<file path="config.mk">
export PLATFORM = asap7
export DESIGN_NAME = stop_display_scan_flat
export DESIGN_NICKNAME = d
export VERILOG_FILES = /design/src/rtl/watch_disp_pkg.sv /design/src/rtl/stop_display_scan_if.sv /design/src/rtl/bin7_to_bcd.sv /design/src/rtl/stop_display_scan.sv /design/src/flat_wrapper.sv
export SDC_FILE = /design/constraint.sdc
export NUM_CORES = 1
export LEC_CHECK = 0
export ABC_AREA = 1
export BUFFER_PORTS_ARGS = -buffer_cell BUFx3_ASAP7_75t_R
export CORE_AREA = 1 1 18.1 18.3
export CORNER = TC
export CTS_CLUSTER_DIAMETER = 20
export DETAILED_ROUTE_END_ITERATION = 10
export DIE_AREA = 0 0 19.1 19.3
export MAX_ROUTING_LAYER = M5
export PLACE_DENSITY_LB_ADDON = 0.25
export SLEW_MARGIN = 20
export SYNTH_ARGS = -nofsm -noshare
export SYNTH_HDL_FRONTEND = slang
export SYNTH_SLANG_ARGS = --single-unit
</file>
<file path="constraint.sdc">
# times in ps, capacitances in fF
create_clock -name clk_2MHz -period 390 [get_ports clk_2MHz]
set_input_delay 19.5 -clock clk_2MHz [delete_from_list [all_inputs] [get_ports clk_2MHz]]
set_output_delay 19.5 -clock clk_2MHz [all_outputs]
set_load 1 [all_outputs]
</file>
<file path="src/rtl/watch_disp_pkg.sv">
// Shared constants for the stopwatch display path: segment patterns, digit count, scan index.
package watch_disp_pkg;

   localparam int NUM_DIGITS = 6;

   // Active-high patterns, bit order {g,f,e,d,c,b,a}
   localparam logic [6:0] SEG_0     = 7'h3F;
   localparam logic [6:0] SEG_1     = 7'h06;
   localparam logic [6:0] SEG_2     = 7'h5B;
   localparam logic [6:0] SEG_3     = 7'h4F;
   localparam logic [6:0] SEG_4     = 7'h66;
   localparam logic [6:0] SEG_5     = 7'h6D;
   localparam logic [6:0] SEG_6     = 7'h7D;
   localparam logic [6:0] SEG_7     = 7'h07;
   localparam logic [6:0] SEG_8     = 7'h7F;
   localparam logic [6:0] SEG_9     = 7'h6F;
   localparam logic [6:0] SEG_DASH  = 7'h40;
   localparam logic [6:0] SEG_BLANK = 7'h00;

   typedef enum logic [2:0] {
      IDX_0 = 3'd0,
      IDX_1 = 3'd1,
      IDX_2 = 3'd2,
      IDX_3 = 3'd3,
      IDX_4 = 3'd4,
      IDX_5 = 3'd5
   } scan_idx_t;

   function automatic logic [6:0] seg_of(input logic [3:0] digit);
      logic [6:0] pat;
      pat = SEG_BLANK;
      case (digit)
         4'd0: pat = SEG_0;
         4'd1: pat = SEG_1;
         4'd2: pat = SEG_2;
         4'd3: pat = SEG_3;
         4'd4: pat = SEG_4;
         4'd5: pat = SEG_5;
         4'd6: pat = SEG_6;
         4'd7: pat = SEG_7;
         4'd8: pat = SEG_8;
         4'd9: pat = SEG_9;
         default: pat = SEG_BLANK;
      endcase
      return pat;
   endfunction

endpackage

</file>
<file path="src/rtl/stop_display_scan_if.sv">
// Time fields and blink enables in from the mode block; segment/digit pins out to the board.
interface stop_display_scan_if;
   logic [6:0] in_mm;
   logic [6:0] in_ss;
   logic [6:0] in_ms;
   logic [2:0] blink_en;
   logic [6:0] seg;
   logic       dp;
   logic [5:0] an;

   modport master (output in_mm, in_ss, in_ms, blink_en, input seg, dp, an);
   modport slave  (input in_mm, in_ss, in_ms, blink_en, output seg, dp, an);
endinterface

</file>
<file path="src/rtl/bin7_to_bcd.sv">
// 7-bit binary to two BCD digits by compare/subtract; values of 100 and up flag ovf.
module bin7_to_bcd (
   input  logic [6:0] i_bin,
   output logic [3:0] o_tens,
   output logic [3:0] o_ones,
   output logic       o_ovf
);

   always_comb begin
      o_tens = '0;
      o_ones = i_bin[3:0];
      o_ovf  = (i_bin >= 7'd100);
      // Highest matching decade wins; digits are don't-care when ovf is set
      for (int k = 1; k < 10; k++) begin
         if (i_bin >= 7'(10 * k)) begin
            o_tens = 4'(k);
            o_ones = 4'(i_bin - 7'(10 * k));
         end
      end
   end

endmodule

</file>
<file path="src/rtl/stop_display_scan.sv">
// Scans MM.SS.CC onto a 6-digit 7-segment display with per-field blink and registered pins.
//
//   state | meaning
//   IDX_0 | ms ones
//   IDX_1 | ms tens
//   IDX_2 | ss ones (dp lit)
//   IDX_3 | ss tens
//   IDX_4 | mm ones (dp lit)
//   IDX_5 | mm tens; snapshot reloads on the tick leaving this state
module stop_display_scan
   import watch_disp_pkg::*;
#(
   parameter int SCAN_DIV       = 2000,
   parameter int BLINK_DIV      = 500000,
   parameter bit SEG_ACTIVE_LOW = 1'b1
) (
   input  logic              clk_2MHz,
   input  logic              reset,
   stop_display_scan_if.slave bus
);

   // SCAN_DIV and BLINK_DIV must both be at least 2
   localparam int PW = (SCAN_DIV  > 1) ? $clog2(SCAN_DIV)  : 1;
   localparam int BW = (BLINK_DIV > 1) ? $clog2(BLINK_DIV) : 1;
   localparam logic [PW-1:0] SCAN_LAST  = PW'(SCAN_DIV - 1);
   localparam logic [BW-1:0] BLINK_LAST = BW'(BLINK_DIV - 1);
   localparam logic [6:0]    SEG_OFF    = SEG_ACTIVE_LOW ? 7'h7F : 7'h00;
   localparam logic [5:0]    AN_OFF     = SEG_ACTIVE_LOW ? 6'h3F : 6'h00;
   localparam logic          DP_OFF     = SEG_ACTIVE_LOW;

   logic [PW-1:0] r_presc;
   logic [BW-1:0] r_blink_cnt;
   logic          r_blink_hide;
   logic          r_frame_load;
   logic [6:0]    r_mm, r_ss, r_ms;
   logic [6:0]    r_seg;
   logic          r_dp;
   logic [5:0]    r_an;
   scan_idx_t     r_idx, w_idx_nxt;

   logic          w_tick;
   logic [6:0]    w_mm, w_ss, w_ms;
   logic [3:0]    w_mm_t, w_mm_o, w_ss_t, w_ss_o, w_ms_t, w_ms_o;
   logic          w_mm_ovf, w_ss_ovf, w_ms_ovf;
   logic [3:0]    w_digit;
   logic          w_ovf;
   logic          w_dp_slot;
   logic          w_hide;
   logic [6:0]    w_seg_on;
   logic          w_dp_on;
   logic [5:0]    w_an_on;

   assign w_tick = (r_presc == SCAN_LAST);

   always_ff @(posedge clk_2MHz or posedge reset) begin
      if (reset) begin
         r_presc      <= '0;
         r_frame_load <= 1'b1;
         r_mm         <= '0;
         r_ss         <= '0;
         r_ms         <= '0;
         r_blink_cnt  <= '0;
         r_blink_hide <= 1'b0;
      end else begin
         r_presc <= w_tick ? '0 : r_presc + 1'b1;
         if (r_frame_load || (w_tick && (r_idx == IDX_5))) begin
            r_mm <= bus.in_mm;
            r_ss <= bus.in_ss;
            r_ms <= bus.in_ms;
         end
         r_frame_load <= 1'b0;
         if (r_blink_cnt == BLINK_LAST) begin
            r_blink_cnt  <= '0;
            r_blink_hide <= ~r_blink_hide;
         end else begin
            r_blink_cnt <= r_blink_cnt + 1'b1;
         end
      end
   end

   always_ff @(posedge clk_2MHz or posedge reset) begin
      if (reset) r_idx <= IDX_0;
      else       r_idx <= w_idx_nxt;
   end

   always_comb begin
      w_idx_nxt = r_idx;
      if (w_tick) begin
         case (r_idx)
            IDX_0:   w_idx_nxt = IDX_1;
            IDX_1:   w_idx_nxt = IDX_2;
            IDX_2:   w_idx_nxt = IDX_3;
            IDX_3:   w_idx_nxt = IDX_4;
            IDX_4:   w_idx_nxt = IDX_5;
            default: w_idx_nxt = IDX_0;
         endcase
      end
   end

   // The first cycle after reset shows the live inputs so it agrees with the snapshot being taken
   assign w_mm = r_frame_load ? bus.in_mm : r_mm;
   assign w_ss = r_frame_load ? bus.in_ss : r_ss;
   assign w_ms = r_frame_load ? bus.in_ms : r_ms;

   bin7_to_bcd u_bcd_mm (.i_bin(w_mm), .o_tens(w_mm_t), .o_ones(w_mm_o), .o_ovf(w_mm_ovf));
   bin7_to_bcd u_bcd_ss (.i_bin(w_ss), .o_tens(w_ss_t), .o_ones(w_ss_o), .o_ovf(w_ss_ovf));
   bin7_to_bcd u_bcd_ms (.i_bin(w_ms), .o_tens(w_ms_t), .o_ones(w_ms_o), .o_ovf(w_ms_ovf));

   always_comb begin
      w_digit   = '0;
      w_ovf     = 1'b0;
      w_dp_slot = 1'b0;
      case (r_idx)
         IDX_5: begin w_digit = w_mm_t; w_ovf = w_mm_ovf; end
         IDX_4: begin w_digit = w_mm_o; w_ovf = w_mm_ovf; w_dp_slot = 1'b1; end
         IDX_3: begin w_digit = w_ss_t; w_ovf = w_ss_ovf; end
         IDX_2: begin w_digit = w_ss_o; w_ovf = w_ss_ovf; w_dp_slot = 1'b1; end
         IDX_1: begin w_digit = w_ms_t; w_ovf = w_ms_ovf; end
         default: begin w_digit = w_ms_o; w_ovf = w_ms_ovf; end
      endcase
      // Field of a digit is idx/2, matching the blink_en bit order
      w_hide   = r_blink_hide && bus.blink_en[r_idx[2:1]];
      w_seg_on = w_hide ? SEG_BLANK : (w_ovf ? SEG_DASH : seg_of(w_digit));
      w_dp_on  = w_dp_slot && !w_hide;
      w_an_on  = 6'b000001 << r_idx;
   end

   always_ff @(posedge clk_2MHz or posedge reset) begin
      if (reset) begin
         r_seg <= SEG_OFF;
         r_dp  <= DP_OFF;
         r_an  <= AN_OFF;
      end else begin
         r_seg <= SEG_ACTIVE_LOW ? ~w_seg_on : w_seg_on;
         r_dp  <= SEG_ACTIVE_LOW ? ~w_dp_on  : w_dp_on;
         r_an  <= SEG_ACTIVE_LOW ? ~w_an_on  : w_an_on;
      end
   end

   assign bus.seg = r_seg;
   assign bus.dp  = r_dp;
   assign bus.an  = r_an;

endmodule

</file>
<file path="src/flat_wrapper.sv">
// flat-port wrapper written by rule: the top's interface ports become plain ports
module stop_display_scan_flat import watch_disp_pkg::*;
#(
   parameter int SCAN_DIV       = 2000,
   parameter int BLINK_DIV      = 500000,
   parameter bit SEG_ACTIVE_LOW = 1'b1
)
  (clk_2MHz, reset, bus_in_mm, bus_in_ss, bus_in_ms, bus_blink_en, bus_seg, bus_dp, bus_an);
  stop_display_scan_if bus_i ();
  input  logic clk_2MHz;
  input  logic reset;
  input wire logic [$bits(bus_i.in_mm)-1:0] bus_in_mm;
  input wire logic [$bits(bus_i.in_ss)-1:0] bus_in_ss;
  input wire logic [$bits(bus_i.in_ms)-1:0] bus_in_ms;
  input wire logic [$bits(bus_i.blink_en)-1:0] bus_blink_en;
  output wire logic [$bits(bus_i.seg)-1:0] bus_seg;
  output wire logic [$bits(bus_i.dp)-1:0] bus_dp;
  output wire logic [$bits(bus_i.an)-1:0] bus_an;
  assign bus_i.in_mm = bus_in_mm;
  assign bus_i.in_ss = bus_in_ss;
  assign bus_i.in_ms = bus_in_ms;
  assign bus_i.blink_en = bus_blink_en;
  assign bus_seg = bus_i.seg;
  assign bus_dp = bus_i.dp;
  assign bus_an = bus_i.an;
  stop_display_scan #(.SCAN_DIV(SCAN_DIV), .BLINK_DIV(BLINK_DIV), .SEG_ACTIVE_LOW(SEG_ACTIVE_LOW)) u_core (.clk_2MHz(clk_2MHz), .reset(reset), .bus(bus_i));
endmodule
</file>
<file path="asap7_excerpts/config.mk">
# Some lines of asap7/config.mk
# The design's config.mk overrides what is set with ?=.
export DONT_USE_CELLS          = *x1p*_ASAP7* *xp*_ASAP7*
export DONT_USE_CELLS          += SDF* ICG*
export MIN_ROUTING_LAYER       ?= M2
export MIN_CLK_ROUTING_LAYER   ?= M4
export MAX_ROUTING_LAYER       ?= M7
</file>
<file path="asap7_excerpts/tech.lef">
# Some lines of asap7/lef/asap7_tech_1x_201209.lef
LAYER M2
  TYPE ROUTING ;
  DIRECTION HORIZONTAL ;
  WIDTH 0.018 ;
  PITCH 0.045 0.036 ;
END M2
LAYER M3
  TYPE ROUTING ;
  DIRECTION VERTICAL ;
  PITCH 0.036 ;
  WIDTH 0.018 ;
END M3
LAYER M4
  TYPE ROUTING ;
  DIRECTION HORIZONTAL ;
  PITCH 0.048 ;
  WIDTH 0.024 ;
END M4
LAYER M5
  TYPE ROUTING ;
  DIRECTION VERTICAL ;
  PITCH 0.048 ;
  WIDTH 0.024 ;
END M5
LAYER M6
  TYPE ROUTING ;
  DIRECTION HORIZONTAL ;
  PITCH 0.064 ;
  WIDTH 0.032 ;
END M6
LAYER M7
  TYPE ROUTING ;
  DIRECTION VERTICAL ;
  PITCH 0.064 ;
  WIDTH 0.032 ;
  TYPE ROUTING ;
  DIRECTION VERTICAL ;
END M7
# Some lines of asap7/lef/asap7sc7p5t_28_R_1x_220121a.lef
SITE asap7sc7p5t
  CLASS CORE ;
  SIZE 0.054 BY 0.270 ;
END asap7sc7p5t
</file>
<file path="asap7_excerpts/setRC.tcl">
# Some lines of asap7/setRC.tcl
# kohm/um and fF/um, for estimates until the routed wires are extracted.
set_layer_rc -layer M2 -resistance 4.62311E-02 -capacitance 1.84542E-01
set_layer_rc -layer M3 -resistance 3.63251E-02 -capacitance 1.53955E-01
set_layer_rc -layer M4 -resistance 2.03083E-02 -capacitance 1.89434E-01
set_layer_rc -layer M5 -resistance 1.93005E-02 -capacitance 1.71593E-01
set_layer_rc -layer M6 -resistance 1.18619E-02 -capacitance 1.76146E-01
set_layer_rc -layer M7 -resistance 1.25311E-02 -capacitance 1.47030E-01
set_wire_rc -signal -resistance 3.23151E-02 -capacitance 1.73323E-01
set_wire_rc -clock -resistance 5.13971E-02 -capacitance 1.44549E-01
</file>
<file path="asap7_excerpts/cells.lib">
/* Parts of the Liberty data used for synthesis and timing (excerpt, values as in the source).
   Cells: for some kinds of gate, the type with the most total area after synthesis of the first
   run. It also covers part of the worst setup path after synthesis of the first run. Delay tables
   are given for some arcs of that path. Of an arc's conditions, only those that set its delay on
   the path are kept. Further tables are examples, with their first few index points only. All files
   have the units and conditions of the first. Everything else is left out. */
/* asap7/lib/NLDM/asap7sc7p5t_AO_RVT_TT_nldm_211120.lib.gz */
library (asap7sc7p5t_AO_RVT_TT_nldm_211120) {
  delay_model : table_lookup;
  capacitive_load_unit (1,ff);
  leakage_power_unit : "1pW";
  time_unit : "1ps";
  voltage_unit : "1V";
  nom_temperature : 25;
  nom_voltage : 0.7;
  operating_conditions (PVT_0P7V_25C) {
    process : 1;
    temperature : 25;
    voltage : 0.7;
  }
  lu_table_template (delay_template_7x7_x1) {
    variable_1 : input_net_transition;
    variable_2 : total_output_net_capacitance;
  }
  cell (AOI21x1_ASAP7_75t_R) {
    area : 0.11664;
    pin (Y) {
      direction : output;
      function : "(!A1 * !B) + (!A2 * !B)";
      timing () {
        related_pin : "B";
        timing_sense : negative_unate;
        timing_type : combinational;
        when : "(A1 * !A2)";
        cell_fall (delay_template_7x7_x1) {
          index_1 ("5, 10, 20, 40, 80, 160, 320");
          index_2 ("0.36, 0.72, 1.44, 2.88, 5.76, 11.52, 23.04");
          values ( \
            "5.66255, 6.61559, 8.50153, 12.1318, 19.261, 33.4237, 61.4772", \
            "7.20458, 8.33107, 10.2108, 13.9394, 21.1245, 35.29, 63.1798", \
            "9.29622, 10.8268, 13.32, 17.3159, 24.5138, 38.6495, 66.651", \
            "12.1319, 14.1958, 17.6991, 23.159, 31.7754, 45.9512, 73.7929", \
            "15.9794, 18.7919, 23.5678, 31.1132, 42.687, 60.04, 88.3349", \
            "21.3126, 25.0905, 31.4873, 41.7535, 57.5629, 81.4215, 116.768", \
            "28.3117, 33.3363, 41.7719, 55.6859, 77.2908, 110.072, 158.361" \
          );
        }
      }
    }
    pin (A1) {
      direction : input;
      capacitance : 1.11252;
    }
    pin (A2) {
      direction : input;
      capacitance : 0.963289;
    }
    pin (B) {
      direction : input;
      capacitance : 1.13437;
    }
  }
}
/* asap7/lib/NLDM/asap7sc7p5t_OA_RVT_TT_nldm_211120.lib.gz */
library (asap7sc7p5t_OA_RVT_TT_nldm_211120) {
  cell (OAI21x1_ASAP7_75t_R) {
    area : 0.11664;
    leakage_power () {
      value : 140.085;
    }
    pin (Y) {
      direction : output;
      function : "(!A1 * !A2) + (!B)";
    }
    pin (A1) {
      direction : input;
      capacitance : 1.1124;
    }
    pin (A2) {
      direction : input;
      capacitance : 0.952497;
    }
    pin (B) {
      direction : input;
      capacitance : 1.25069;
    }
  }
}
/* asap7/lib/NLDM/asap7sc7p5t_SEQ_RVT_TT_nldm_220123.lib */
library (asap7sc7p5t_SEQ_RVT_TT_nldm_220123) {
  power_lut_template (passive_power_template_7x1) {
    variable_1 : input_transition_time;
  }
  cell (DFFASRHQNx1_ASAP7_75t_R) {
    area : 0.37908;
    leakage_power () {
      value : 288.555;
    }
    pin (QN) {
      direction : output;
      function : "IQN";
    }
    pin (CLK) {
      direction : input;
      capacitance : 0.462899;
      internal_power () {
        when : "(!D * !RESETN * !SETN * !QN)";
        rise_power (passive_power_template_7x1) {
          index_1 ("5, 10");
          values ( \
            "0.267014, 0.264108" \
          );
        }
      }
    }
    pin (D) {
      direction : input;
      capacitance : 0.561679;
    }
    pin (RESETN) {
      direction : input;
      capacitance : 0.73979;
    }
    pin (SETN) {
      direction : input;
      capacitance : 1.07945;
    }
    ff (IQN,IQNN) {
      clear : "!SETN";
      clocked_on : "CLK";
      next_state : "!D";
      preset : "!RESETN";
    }
  }
}
/* asap7/lib/NLDM/asap7sc7p5t_SIMPLE_RVT_TT_nldm_211120.lib.gz */
library (asap7sc7p5t_SIMPLE_RVT_TT_nldm_211120) {
  lu_table_template (delay_template_7x7_x1) {
    variable_1 : input_net_transition;
    variable_2 : total_output_net_capacitance;
  }
  cell (NAND2x1_ASAP7_75t_R) {
    area : 0.08748;
    pin (Y) {
      direction : output;
      function : "(!A) + (!B)";
      timing () {
        related_pin : "B";
        timing_sense : negative_unate;
        timing_type : combinational;
        cell_rise (delay_template_7x7_x1) {
          index_1 ("5, 10, 20, 40, 80, 160, 320");
          index_2 ("0.72, 1.44, 2.88, 5.76, 11.52, 23.04, 46.08");
          values ( \
            "8.419, 11.4826, 17.3441, 28.825, 51.5979, 97.0323, 187.847", \
            "10.162, 13.1686, 19.0423, 30.5922, 53.3917, 98.8044, 189.635", \
            "13.3084, 16.7799, 22.6515, 34.1504, 57.0868, 102.469, 193.251", \
            "17.7759, 22.5123, 29.8862, 41.8162, 64.6018, 110.272, 200.694", \
            "24.1527, 30.6965, 40.686, 55.8825, 79.3889, 124.63, 215.237", \
            "33.4962, 42.2914, 56.0224, 77.1194, 108.249, 155.287, 246.146", \
            "47.5216, 58.9688, 78.0247, 106.629, 149.89, 212.137, 307.112" \
          );
        }
      }
    }
    pin (A) {
      direction : input;
      capacitance : 0.990183;
    }
    pin (B) {
      direction : input;
      capacitance : 0.990331;
    }
  }
  cell (NOR2x1_ASAP7_75t_R) {
    area : 0.08748;
    leakage_power () {
      value : 82.0628;
    }
    pin (Y) {
      direction : output;
      function : "(!A * !B)";
    }
    pin (A) {
      direction : input;
      capacitance : 1.00136;
    }
    pin (B) {
      direction : input;
      capacitance : 1.01718;
    }
  }
  cell (NOR2x2_ASAP7_75t_R) {
    area : 0.1458;
    pin (Y) {
      direction : output;
      function : "(!A * !B)";
      timing () {
        related_pin : "B";
        timing_sense : negative_unate;
        timing_type : combinational;
        cell_rise (delay_template_7x7_x1) {
          index_1 ("5, 10, 20, 40, 80, 160, 320");
          index_2 ("1.44, 2.88, 5.76, 11.52, 23.04, 46.08, 92.16");
          values ( \
            "8.34589, 11.2507, 17.0118, 28.2723, 50.7796, 95.738, 185.601", \
            "9.89096, 12.8734, 18.6496, 29.9308, 52.5435, 97.4514, 187.264", \
            "12.4282, 16.01, 21.7877, 33.1574, 55.6265, 100.49, 190.381", \
            "15.8227, 20.4957, 27.949, 39.6375, 62.1807, 107.256, 196.874", \
            "20.1114, 26.5314, 36.6688, 52.0416, 75.9927, 120.925, 210.315", \
            "25.5267, 34.1195, 47.5992, 68.4126, 100.217, 147.987, 238.288", \
            "32.1251, 43.3743, 61.5303, 89.5269, 132.023, 196.224, 293.337" \
          );
        }
      }
    }
    pin (A) {
      direction : input;
      capacitance : 1.93079;
    }
    pin (B) {
      direction : input;
      capacitance : 2.05083;
    }
  }
}
</file>
The excerpt's cells in the synthesized netlist of the first run:

Cells by type
* DFFASRHQNx1: count 70, area 26.536 sq um
* NOR2x1: count 93, area 8.136 sq um
* OAI21x1: count 66, area 7.698 sq um
* AOI21x1: count 58, area 6.765 sq um
* NAND2x1: count 52, area 4.549 sq um
* NOR2x2: count 7, area 1.021 sq um
* other types (31): count 356, area 30.982 sq um
* total: count 702, area 85.687 sq um

Worst setup path after synthesis of the first run, arc by arc:

Ideal clock, no wire load.

* kind: register -> register
* launch clock arrival: 0.0 ps

Arc by arc
* DFFASRHQNx1: pins CLK->QN, transitions rise->fall, slew at the input 0.0 ps, fanout 1, output load 1.20 fF, cell delay 54.5 ps, arrival at the output 54.5 ps
* BUFx6f: pins A->Y, transitions fall->fall, slew at the input 25.6 ps, fanout 6, output load 10.99 fF, cell delay 28.6 ps, arrival at the output 83.1 ps
* BUFx12f: pins A->Y, transitions fall->fall, slew at the input 17.4 ps, fanout 10, output load 14.70 fF, cell delay 24.2 ps, arrival at the output 107.3 ps
* NAND2x2: pins B->Y, transitions fall->rise, slew at the input 14.3 ps, fanout 1, output load 1.25 fF, cell delay 11.2 ps, arrival at the output 118.5 ps
* OAI21x1: pins B->Y, transitions rise->fall, slew at the input 19.7 ps, fanout 8, output load 7.96 fF, cell delay 33.8 ps, arrival at the output 152.3 ps
* INVx3: pins A->Y, transitions fall->rise, slew at the input 53.9 ps, fanout 5, output load 4.97 fF, cell delay 24.2 ps, arrival at the output 176.5 ps
* NOR2x2: pins B->Y, transitions rise->fall, slew at the input 27.9 ps, fanout 2, output load 1.58 fF, cell delay 13.6 ps, arrival at the output 190.1 ps
* AOI21x1: pins A2->Y, transitions fall->rise, slew at the input 21.1 ps, fanout 5, output load 3.34 fF, cell delay 24.9 ps, arrival at the output 215.0 ps
* AO21x1: pins B->Y, transitions rise->rise, slew at the input 39.3 ps, fanout 1, output load 0.95 fF, cell delay 23.5 ps, arrival at the output 238.5 ps
* OAI21x1: pins A2->Y, transitions rise->fall, slew at the input 13.8 ps, fanout 1, output load 0.55 fF, cell delay 9.4 ps, arrival at the output 247.9 ps
* AO21x2: pins A1->Y, transitions fall->fall, slew at the input 10.5 ps, fanout 2, output load 3.00 fF, cell delay 29.6 ps, arrival at the output 277.4 ps
* NAND2x2: pins B->Y, transitions fall->rise, slew at the input 16.6 ps, fanout 2, output load 1.97 fF, cell delay 13.6 ps, arrival at the output 291.0 ps
* NOR2x1: pins B->Y, transitions rise->fall, slew at the input 18.2 ps, fanout 1, output load 0.95 fF, cell delay 12.2 ps, arrival at the output 303.2 ps
* OAI21x1: pins A2->Y, transitions fall->rise, slew at the input 20.5 ps, fanout 1, output load 1.92 fF, cell delay 19.2 ps, arrival at the output 322.4 ps
* NAND2x2: pins A->Y, transitions rise->fall, slew at the input 26.1 ps, fanout 2, output load 3.00 fF, cell delay 14.2 ps, arrival at the output 336.6 ps
* NOR2x2: pins B->Y, transitions fall->rise, slew at the input 16.9 ps, fanout 6, output load 8.01 fF, cell delay 25.2 ps, arrival at the output 361.8 ps
* NAND2x2: pins B->Y, transitions rise->fall, slew at the input 41.2 ps, fanout 3, output load 2.85 fF, cell delay 17.1 ps, arrival at the output 379.0 ps
* NAND2x1: pins B->Y, transitions fall->rise, slew at the input 20.0 ps, fanout 1, output load 1.13 fF, cell delay 15.3 ps, arrival at the output 394.3 ps
* AOI21x1: pins B->Y, transitions rise->fall, slew at the input 20.4 ps, fanout 1, output load 0.95 fF, cell delay 11.7 ps, arrival at the output 406.0 ps
* OAI21x1: pins A2->Y, transitions fall->rise, slew at the input 18.9 ps, fanout 1, output load 0.56 fF, cell delay 13.2 ps, arrival at the output 419.2 ps

* arrival time: 419.2 ps
* required time: 363.2 ps
* setup slack: -55.9 ps

==> impl_metrics.py, run 1 <==
metrics = {
    "outcome": {
        "status": "finished with violations",
        "violations": "setup timing",
    },
    "worst_setup_path": {
        "critical-path-slowest-cell": "DFFASRHQNx1",
        "start_kind": "flop",
        "critPathArrivalTime_ps": 495,
        "worst-r2r-cell-count": 17,
        "crit_type": "flop to flop",
        "required_ps": 439,
        "worstPathMaxFanout": 5,
        "cpPeakStageDelay_ps": 72,
        "crit_path_frequent_cell": "OAI21x1",
        "cp_cell_sequence": "BUFx6f -> BUFx6f -> NAND2x2 -> OAI21x1 -> BUFx3 -> AOI21x1 -> NOR2x1 -> OAI21x1 -> AO21x1 -> AOI21x1 -> OAI21x1 -> OAI21x1 -> AOI21x1 -> BUFx3 -> OAI21x1 -> NAND3x1 -> AO21x2",
        "endpoint_kind": "flop",
    },
    "yosys": {
        "yosysTopAreaCell": "DFFASRHQNx1",
        "syn_inst": 702,
        "async_reset_ff_share_pct": 100,
        "synth_area_leaders": "DFFASRHQNx1 31%, NOR2x1 9.5%, OAI21x1 9.0%, AOI21x1 7.9%, AO21x1 7.0%",
        "synthTopCellsByCount": "111 x INVx1, 93 x NOR2x1, 70 x DFFASRHQNx1, 69 x AO21x1, 66 x OAI21x1",
        "ys_types": 37,
        "seq_area_frac_synth_pct": 31.0,
        "ys_warn_count": 1,
        "synth_top_area_share_pct": 31.0,
        "ys.flop_type": "DFFASRHQNx1",
        "synth_area_sq_um": 85.7,
        "ys_seq_elements": 70,
        "syn_avg_cell_area_sq_um": 0.122,
        "synth.most_common_cell": "INVx1",
    },
    "clock_network": {
        "h-tree-depth": 3,
        "path_clk_slew_ps": 27,
        "cts-buffers-inserted": 9,
        "clockBufferDepth": 2,
        "cts_tree": "built",
        "clock-root-buffer": "BUFx4",
        "clock_latency_ps": 68,
        "clock-sinks": 70,
    },
    "detailed_routing": {
        "wl_m2_um": 844,
        "drtIter0Drc": 108,
        "wire_per_inst_um": 1.54,
        "wl_m3_um": 870,
        "num_vias": 6776,
        "route.detailed.drc": 0,
        "wl_m4_um": 84,
        "viasPerCell": 5.74,
        "dr.pass1.iters": 3,
        "drt.antenna.violating_nets": 0,
        "wl_mm": 1.82,
    },
    "power_and_ir_drop": {
        "power_density_nw_per_um2": 5570,
        "ir_drop_mv": 1.60,
        "power_leakage_nw": 98.8,
    },
    "layout": {
        "fin_util_pct": 41.0,
        "seq_area_sq_um": 26.5,
        "design_area_sq_um": 119,
        "fillers": 1508,
        "synthToLayoutAreaGrowth_pct": 38.9,
        "drive_above_1_share_pct": 40.8,
        "insertedDiodeCount": 0,
        "nets": 1075,
        "multiInputGateArea_sq_um": 52.5,
    },
    "sta": {
        "rsz0062_at_grt": "true",
        "drv_slew": 0,
        "relSlewSlack_pct": 35.6,
        "fin_ws_ps": -55.8,
        "tightest_slew_ps": 206,
        "period_share_pct": 114,
        "setup_violations": 8,
        "hold_viol": 0,
        "fin_crit_ps": 446,
        "skew_ps": 5.84,
        "fmax_mhz": 2240,
    },
    "min_path": {
        "hp-class": "input port to flop",
        "hold_depth": 4,
    },
    "floorplan": {
        "core_area_sq_um": 290,
        "fp.dieH_um": 19.3,
        "io_pins": 40,
        "row_count": 63,
        "dieArea_sq_um": 369,
        "die_w_um": 19.1,
        "initial_utilization_pct": 29.5,
    },
    "placement": {
        "gp_congestion": 0.610,
        "pre_cts_ws_ps": -65.2,
        "place_area_sq_um": 110,
        "hpwl_mm": 1.47,
        "portBuffers": 39,
    },
    "grt": {
        "grt_pass1_wl_mm": 3.05,
        "gr-total-overflow": 0,
        "grt_pass1_vias": 6409,
        "grt_max_degree": 40,
        "grtUsageTotal_pct": 8.28,
    },
    "run": {
        "maxCapViolations": 0,
    },
}
## area by class of cell
cell class,count,share of cell area (%)
multi-input cells,496,44.1
flip-flops and latches,70,22.3
clock buffers,9,0.772
inverters,122,4.68
repair buffers,279,21.6
clock inverters,7,0.833
tie cells,71,2.61
well taps,126,3.09
## critical path, delay by kind of cell, from the launching register on
family	cells	cell delay, ps
and+or+nand+nor	3	55
buffers and inverters	4	103
DFF	1	72
AOI/OAI and AO/OA	10	196
## state kept, by name (all words and copies together), names as in the netlist
register             cells
u_core.r_blink_cnt      19
u_core.r_presc          11
u_core.bus.seg           7
u_core.r_mm              7
u_core.r_ms              7
u_core.r_ss              7
u_core.bus.an            6
u_core.r_idx             3
u_core.bus.dp            1
u_core.r_blink_hide      1
u_core.r_frame_load      1
## repair_timing
item | 4_1_cts | 5_1_grt
cloned | 3 | 0
setup buffers | 16 | 11
hold buffers | 45 | 1
pin swaps | 25 | 16
gates resized for setup | 22 | 7
setup endpoints to repair | 11 | 11
hold endpoints to repair | 42 | 1
## final timing paths
path | from | end | slack [ps]
max | u_core.r_frame_load | u_core.bus.seg[3] | -56
min | bus_in_ss[3] | u_core.r_ss[3] | 4
max reg2reg | u_core.r_frame_load | u_core.bus.seg[3] | -56
min reg2reg | u_core.r_presc[0] | u_core.r_presc[0] | 53
max in group asynchronous | reset | u_core.r_mm[2] | 272
min in group asynchronous | reset | u_core.r_blink_cnt[16] | 9
## routing by layer
layer / global-route usage (%) / vias up / part of all wire (%)
M1: - / 2897 / -
M2: 16.0 / 3701 / 46
M3: 12.4 / 157 / 48
M4: 1.47 / 21 / 4.6
M5: 1.00 / 0 / 1.0
M6: - / 0 / 0
M7: - / - / 0
## cell families (layout without fill, tap and decap cells)
kind of cell,count (synthesis),after routing,synth area share [%]
compound gates,238,238,29.6
simple gates,237,237,26.9
buf+inv,134,417,8.51
flops,70,70,31.0
xor+xnor,21,21,3.93
other cells,2,71,0.102
## report_power, final
group | total [mW] | internal [mW] | switching (mW)
Combinational | 0.339 | 0.164 | 0.175
Sequential | 0.172 | 0.164 | 0.00787
Clock | 0.152 | 0.0539 | 0.0981
Total | 0.663 | 0.382 | 0.281
## layout by cell type (no fill, tap or decap), types with 4 or more instances in the layout
cell type    synthesis  routed
OA21x2              31      31
NOR2x1              93      91
AO21x2               5       8
AND3x1              17      15
BUFx6f               1      24
OAI21x1             66      66
XOR2x2              19      19
TIEHIx1              1      70
NAND2x2             11      16
OR3x1                8       8
INVx2                9      12
AO21x1              69      66
NOR3x1               4       4
AOI21x1             58      58
NAND2x1             52      47
INVx1              111     108
NOR2x2               7       9
NAND3x1              8       8
BUFx2                5      46
AND2x2              27      26
DFFASRHQNx1         70      70
AND4x1               4       4
BUFx4                0       9
BUFx3                1     204
## metrics by stage
| stage | hold slack [ps] | power [mW] | instances | TNS [ps] |
|---|---|---|---|---|
| global placement | 44.4 | 0.496 | 1088 | -419 |
| CTS | 1.14 | 0.664 | 1168 | -383 |
| floorplan | 27.4 | 0.390 | 771 | -314 |
| global route | 0.0894 | 0.693 | 1180 | -534 |
| finish | 4.23 | 0.663 | 1180 | -351 |
| detailed placement | 44.9 | 0.496 | 1088 | -435 |
Power figures use the tool's default switching activity.
==> inputs of run 2 (changes only) <==
--- a/config.mk
+++ b/config.mk
@@ -7,11 +7,11 @@
 export LEC_CHECK = 0
 export ABC_AREA = 1
 export BUFFER_PORTS_ARGS = -buffer_cell BUFx3_ASAP7_75t_R
-export CORE_AREA = 1 1 18.1 18.3
+export CORE_AREA = 1 1 15.4 12.1
 export CORNER = TC
 export CTS_CLUSTER_DIAMETER = 20
 export DETAILED_ROUTE_END_ITERATION = 10
-export DIE_AREA = 0 0 19.1 19.3
+export DIE_AREA = 0 0 16.4 13.1
 export MAX_ROUTING_LAYER = M5
 export PLACE_DENSITY_LB_ADDON = 0.25
 export SLEW_MARGIN = 20
==> run 2 against run 1 <==
The flow still finishes with violations (setup timing). Combinational power is essentially flat. Critical path depth unchanged. Worst hold slack better by 2.2 ps. Register-to-register slack worse by 9.9 ps.
==> impl_metrics.py, run 2 (synthesized netlist as in run 1, its figures left out) <==
metrics = {
    "sta": {
        "drv_slew": 0,
        "relSlewSlack_pct": 31.9,
        "skew_ps": 4.95,
        "fin_ws_ps": -65.7,
        "period_share_pct": 117,
        "tightest_slew_ps": 218,
        "tns_ps": -450,
        "setup_violations": 10,
        "fmax_mhz": 2190,
        "hold_viol": 0,
        "fin_crit_ps": 456,
        "rsz0062_at_grt": "true",
    },
    "detailed_routing": {
        "dr.pass1.iters": 4,
        "wire_per_inst_um": 1.68,
        "route.detailed.drc": 0,
        "wl_mm": 1.89,
        "drtIter0Drc": 129,
        "drt.antenna.violating_nets": 0,
        "num_vias": 7247,
        "viasPerCell": 6.45,
    },
    "power_and_ir_drop": {
        "power_leakage_nw": 98.4,
        "power_density_nw_per_um2": 5770,
        "ir_drop_mv": 2.38,
    },
    "placement": {
        "gp_congestion": 0.671,
        "portBuffers": 39,
        "place_area_sq_um": 106,
        "hpwl_mm": 1.40,
        "pre_cts_ws_ps": -63.5,
    },
    "layout": {
        "nets": 1065,
        "seq_area_sq_um": 26.5,
        "reg_top3": "u_core.r_blink_cnt: 19 flops, u_core.r_presc: 11 flops",
        "drive_above_1_share_pct": 41.2,
        "fillers": 755,
        "insertedDiodeCount": 0,
        "design_area_sq_um": 117,
        "synthToLayoutAreaGrowth_pct": 36.8,
        "layout_common_cells": "207 x BUFx3, 105 x INVx1, 88 x NOR2x1, 70 x DFFASRHQNx1, 70 x TIEHIx1",
        "fin_util_pct": 75.5,
        "largest_reg_flops": 19,
        "layout_commonest_cell": "BUFx3",
        "multiInputGateArea_sq_um": 53.2,
        "largest_register": "u_core.r_blink_cnt",
    },
    "floorplan": {
        "initial_utilization_pct": 55.2,
        "row_count": 40,
        "fp.dieH_um": 13.1,
        "io_pins": 40,
        "die_w_um": 16.4,
        "dieArea_sq_um": 215,
        "core_area_sq_um": 155,
    },
    "grt": {
        "grt_pass1_wl_mm": 3.13,
        "gr-total-overflow": 0,
        "gr-usage-m3_pct": 23.0,
        "grt_pass1_vias": 6802,
        "busiest_layer": "M2",
        "grtUsagem4_pct": 2.66,
        "use_m2_pct": 26.6,
        "grtUsageTotal_pct": 14.6,
        "grt_max_degree": 43,
    },
    "worst_setup_path": {
        "required_ps": 436,
        "worstPathMaxFanout": 5,
        "endpoint_kind": "flop",
        "critPathArrivalTime_ps": 502,
        "start_kind": "flop",
        "crit_type": "flop to flop",
    },
    "outcome": {
        "violations": "setup timing",
        "status": "finished with violations",
    },
    "min_path": {
        "hp-class": "input port to flop",
    },
    "clock_network": {
        "clock_latency_ps": 65,
        "clockBufferDepth": 2,
        "path_clk_slew_ps": 24,
        "clock-sinks": 70,
        "clock-root-buffer": "BUFx4",
        "cts_tree": "built",
        "h-tree-depth": 3,
        "cts-buffers-inserted": 9,
    },
    "run": {
        "maxCapViolations": 0,
    },
}
## run 2: changes by cell type in the layout (fill, tap and decap cells not counted), sizes merged
cell / change
BUF: -6
INV: -3
CKINVDC: -1
## run 2: final timing paths
path | from | end | slack [ps] | depth (start not counted)
worst max-delay path | u_core.r_frame_load | u_core.bus.seg[0] | -66 | 17
min in group asynchronous | reset | u_core.r_presc[0] | 17 | 3
worst min-delay path | bus_in_mm[0] | u_core.r_mm[0] | 6 | 4
max in group asynchronous | reset | u_core.r_blink_cnt[2] | 260 | 4
worst max register to register | u_core.r_frame_load | u_core.bus.seg[0] | -66 | 17
worst min register to register | u_core.r_presc[0] | u_core.r_presc[0] | 54 | 0
## run 2: per-stage QoR
stage / hold WS, ps / power [mW] / cells
after floorplan: 27.4 / 0.390 / 771
after global placement: 44.5 / 0.482 / 1026
after detailed placement: 44.5 / 0.487 / 1026
after CTS: 4.12 / 0.670 / 1113
after global routing: 1.42 / 0.700 / 1124
final: 6.39 / 0.676 / 1124
## run 2: report_power, final
part / leakage, nW / internal, mW / switching [mW]
clock network: 2.54 / 0.0857 / 0.0792
registers: 11.7 / 0.165 / 0.00809
logic: 84.2 / 0.158 / 0.180
total: 98.4 / 0.409 / 0.267
## run 2: final cells by class
type                    instances  share of cell area [%]
multi-input cells             496                    45.4
flip-flops and latches         70                    22.6
repair buffers                269                    20.8
inverters                     122                    4.82
tie cells                      71                    2.65
well taps                      80                    1.99
clock buffers                  13                    1.46
clock inverters                 3                   0.224
## run 2: metal layers
layer	vias up	routed length [um]	part of all wire, %
M4	35	177	9.4
M6	0	0	0
M2	3932	718	38
M5	0	32	1.7
M7	-	0	0
M1	2876	-	-
M3	404	957	51
## run 2: worst max-delay path: stages (launching register included)
cell	delay (ps)
DFFASRHQNx1	64
BUFx3	30
BUFx6f	25
NAND2x1	14
OAI21x1	28
AND2x2	35
AO21x2	31
INVx3	14
OA21x2	25
NOR3x1	11
OR3x1	33
AOI21x1	22
NAND2x2	16
NOR2x2	23
NAND2x2	17
NAND2x1	16
AOI21x1	13
OAI21x1	13
## run 2: timing repair
action,CTS,global route
gates resized for setup,32,8
hold buffers,45,0
setup endpoints to repair,10,12
hold endpoints to repair,30,0
cloned,5,0
setup buffers,21,11
pin swaps,41,21
==> inputs of run 3 (changes only) <==
--- a/config.mk
+++ b/config.mk
@@ -7,11 +7,11 @@
 export LEC_CHECK = 0
 export ABC_AREA = 1
 export BUFFER_PORTS_ARGS = -buffer_cell BUFx3_ASAP7_75t_R
-export CORE_AREA = 1 1 15.4 12.1
+export CORE_AREA = 1 1 14.9 11.7
 export CORNER = TC
 export CTS_CLUSTER_DIAMETER = 20
 export DETAILED_ROUTE_END_ITERATION = 10
-export DIE_AREA = 0 0 16.4 13.1
+export DIE_AREA = 0 0 15.9 12.7
 export MAX_ROUTING_LAYER = M5
 export PLACE_DENSITY_LB_ADDON = 0.25
 export SLEW_MARGIN = 20
==> constraint.sdc (replaced) <==
# times in ps, capacitances in fF
create_clock -name clk_2MHz -period 470 [get_ports clk_2MHz]
set_input_delay 23.5 -clock clk_2MHz [delete_from_list [all_inputs] [get_ports clk_2MHz]]
set_output_delay 23.5 -clock clk_2MHz [all_outputs]
set_load 1 [all_outputs]
==> run 3 against run 2 <==
Total power down 28%. Via count down 11%. Highest routed layer unchanged. Critical path depth did not move. Critical endpoint is now u_core.bus.seg[2]. First-iteration DRC count fell by 28%. Largest cell class unchanged. The run now ends clean.
==> impl_metrics.py, run 3 (synthesized netlist as in run 1, its figures left out) <==
metrics = {
    "outcome": {
        "status": "finished, final reports clean",
    },
    "worst_setup_path": {
        "critical_path.startpoint": "u_core.r_frame_load",
        "endpoint": "u_core.bus.seg[2]",
        "cp_cell_sequence": "BUFx6f -> BUFx10 -> NAND2x1 -> OAI21x1 -> BUFx3 -> AOI21x1 -> NOR2x1 -> OAI21x1 -> AO21x1 -> AOI21x1 -> OAI21x1 -> OAI21x1 -> AOI21x1 -> NOR2x2 -> BUFx3 -> NOR2x1 -> AO21x1",
        "cpPeakStageDelay_ps": 62,
        "timing.rr.start": "u_core.r_frame_load",
        "r2r_setup_slack_ps": 14,
        "crit_family": "compound AO/OA/AOI/OAI gates",
        "start_kind": "flop",
        "required_ps": 517,
        "worst-r2r-cell-count": 17,
        "timing.rr.end": "u_core.bus.seg[2]",
        "endpoint_kind": "flop",
        "path_buf_inv": 4,
        "crit_type": "flop to flop",
        "cp.depth": 17,
        "critical-path-slowest-cell": "DFFASRHQNx1",
        "crit_path_frequent_cell": "OAI21x1",
        "worstPathMaxFanout": 11,
        "critPathArrivalTime_ps": 503,
    },
    "placement": {
        "dp.cells": 917,
        "place_area_sq_um": 96.7,
        "gp_congestion": 0.674,
        "portBuffers": 39,
        "hpwl_mm": 1.29,
    },
    "layout": {
        "largest_reg_flops": 19,
        "drive_above_1_share_pct": 30.4,
        "design_area_sq_um": 103,
        "layout_common_cells": "110 x INVx1, 91 x NOR2x1, 83 x BUFx3, 70 x DFFASRHQNx1, 70 x TIEHIx1",
        "nets": 933,
        "layout_commonest_cell": "INVx1",
        "reg_top3": "u_core.r_blink_cnt: 19 flops, u_core.r_presc: 11 flops",
        "insertedDiodeCount": 0,
        "fin_util_pct": 71.1,
        "synthToLayoutAreaGrowth_pct": 20.7,
        "post_layout_nonfiller_instances": 990,
        "largest_register": "u_core.r_blink_cnt",
    },
    "floorplan": {
        "fp.dieH_um": 12.7,
        "io_pins": 40,
        "initial_utilization_pct": 58.9,
        "die_w_um": 15.9,
        "row_count": 39,
        "dieArea_sq_um": 202,
        "core_area_sq_um": 146,
    },
    "sta": {
        "skew_ps": 4.37,
        "setup_violations": 0,
        "tns_ps": 0,
        "hold_viol": 0,
        "fin_crit_ps": 456,
        "drv_slew": 0,
        "tightest_slew_ps": 162,
        "period_share_pct": 97.0,
        "relSlewSlack_pct": 49.3,
        "fmax_mhz": 2190,
    },
    "detailed_routing": {
        "route.detailed.drc": 0,
        "wl_mm": 1.62,
        "dr.pass1.iters": 3,
        "viasPerCell": 6.53,
        "wire_per_inst_um": 1.63,
        "drtIter0Drc": 93,
        "drt.antenna.violating_nets": 0,
        "num_vias": 6460,
    },
    "grt": {
        "grt_max_degree": 43,
        "grt_pass1_wl_mm": 2.71,
        "grt_pass1_vias": 5953,
        "grtUsageTotal_pct": 13.1,
        "gr-total-overflow": 0,
    },
    "power_and_ir_drop": {
        "ir_drop_mv": 1.92,
        "power_leakage_nw": 77.8,
        "p_total_uw": 490,
        "power_density_nw_per_um2": 4730,
    },
    "clock_network": {
        "path_clk_slew_ps": 24,
        "h-tree-depth": 3,
        "cts_tree": "built",
        "clock-sinks": 70,
        "clock_latency_ps": 65,
        "cts-buffers-inserted": 9,
        "clock-root-buffer": "BUFx4",
        "clockBufferDepth": 2,
    },
    "run": {
        "maxCapViolations": 0,
    },
    "min_path": {
        "hp-class": "input port to asynchronous set/reset pin",
    },
}
run 3: changes by cell type in the layout (fill, tap and decap cells not counted), moves of 3 or more:
| cell | delta |
|---|---|
| NOR2x2 | -3 |
| NAND2x2 | -11 |
| NOR2x1 | +3 |
| INVx1 | +5 |
| BUFx10 | -3 |
| BUFx12f | -5 |
| INVx2 | -3 |
| NAND2x1 | +11 |
| BUFx3 | -124 |
| BUFx6f | -4 |
run 3: metrics by stage:
stage               hold WS, ps  setup slack (ps)
floorplan                  31.4              24.1
global placement           48.5              9.81
detailed placement         48.7              3.02
CTS                        2.68              1.43
global route               2.09            -0.718
finish                     4.19              14.1
run 3: routing by layer:
metal	GRT usage, %	wire [um]	up-vias
M1	-	-	2613
M2	26.0	645	3491
M3	18.8	774	332
M4	2.98	173	24
M5	1.89	24	0
M6	-	0	0
M7	-	0	-
run 3: how the worst min path moves through the flow:
stage	slack, ps	endpoint	start
final	4	u_core.r_blink_cnt[12]	reset
after global routing	2	u_core.r_blink_cnt[15]	reset
after CTS	3	u_core.r_blink_cnt[12]	reset
after detailed placement	49	u_core.r_mm[0]	bus_in_mm[0]
after global placement	49	u_core.r_mm[0]	bus_in_mm[0]
after floorplan	31	u_core.r_mm[5]	bus_in_mm[5]
run 3: cell type report:
cell class                 count  area [sq um]
clock inverter                 5         0.408
tap                           78          2.27
sequential                    70          26.5
multi-input combinational    496          51.9
inverter                     122          5.54
tie                           71          3.11
timing repair buffer         137          12.5
clock buffer                  11          1.17
fill                         745          42.1
run 3: worst min-delay path, delay by kind of cell:
kind | cells | cell delay (ps)
buffers and inverters | 3 | 86
run 3: power by group:
group          total [mW]  internal [mW]  leakage, nW  switching (mW)
sequential          0.144          0.137         11.7         0.00696
clock               0.113         0.0484         1.84          0.0648
combinational       0.233         0.0975         64.3           0.135
total               0.490          0.283         77.8           0.207
run 3: repair_timing:
item / in CTS / in global routing
hold buffers: 45 / 0
hold endpoints to repair: 40 / 0
setup buffers: 0 / 9
setup endpoints to repair: 0 / 7
gates resized for setup: 0 / 3
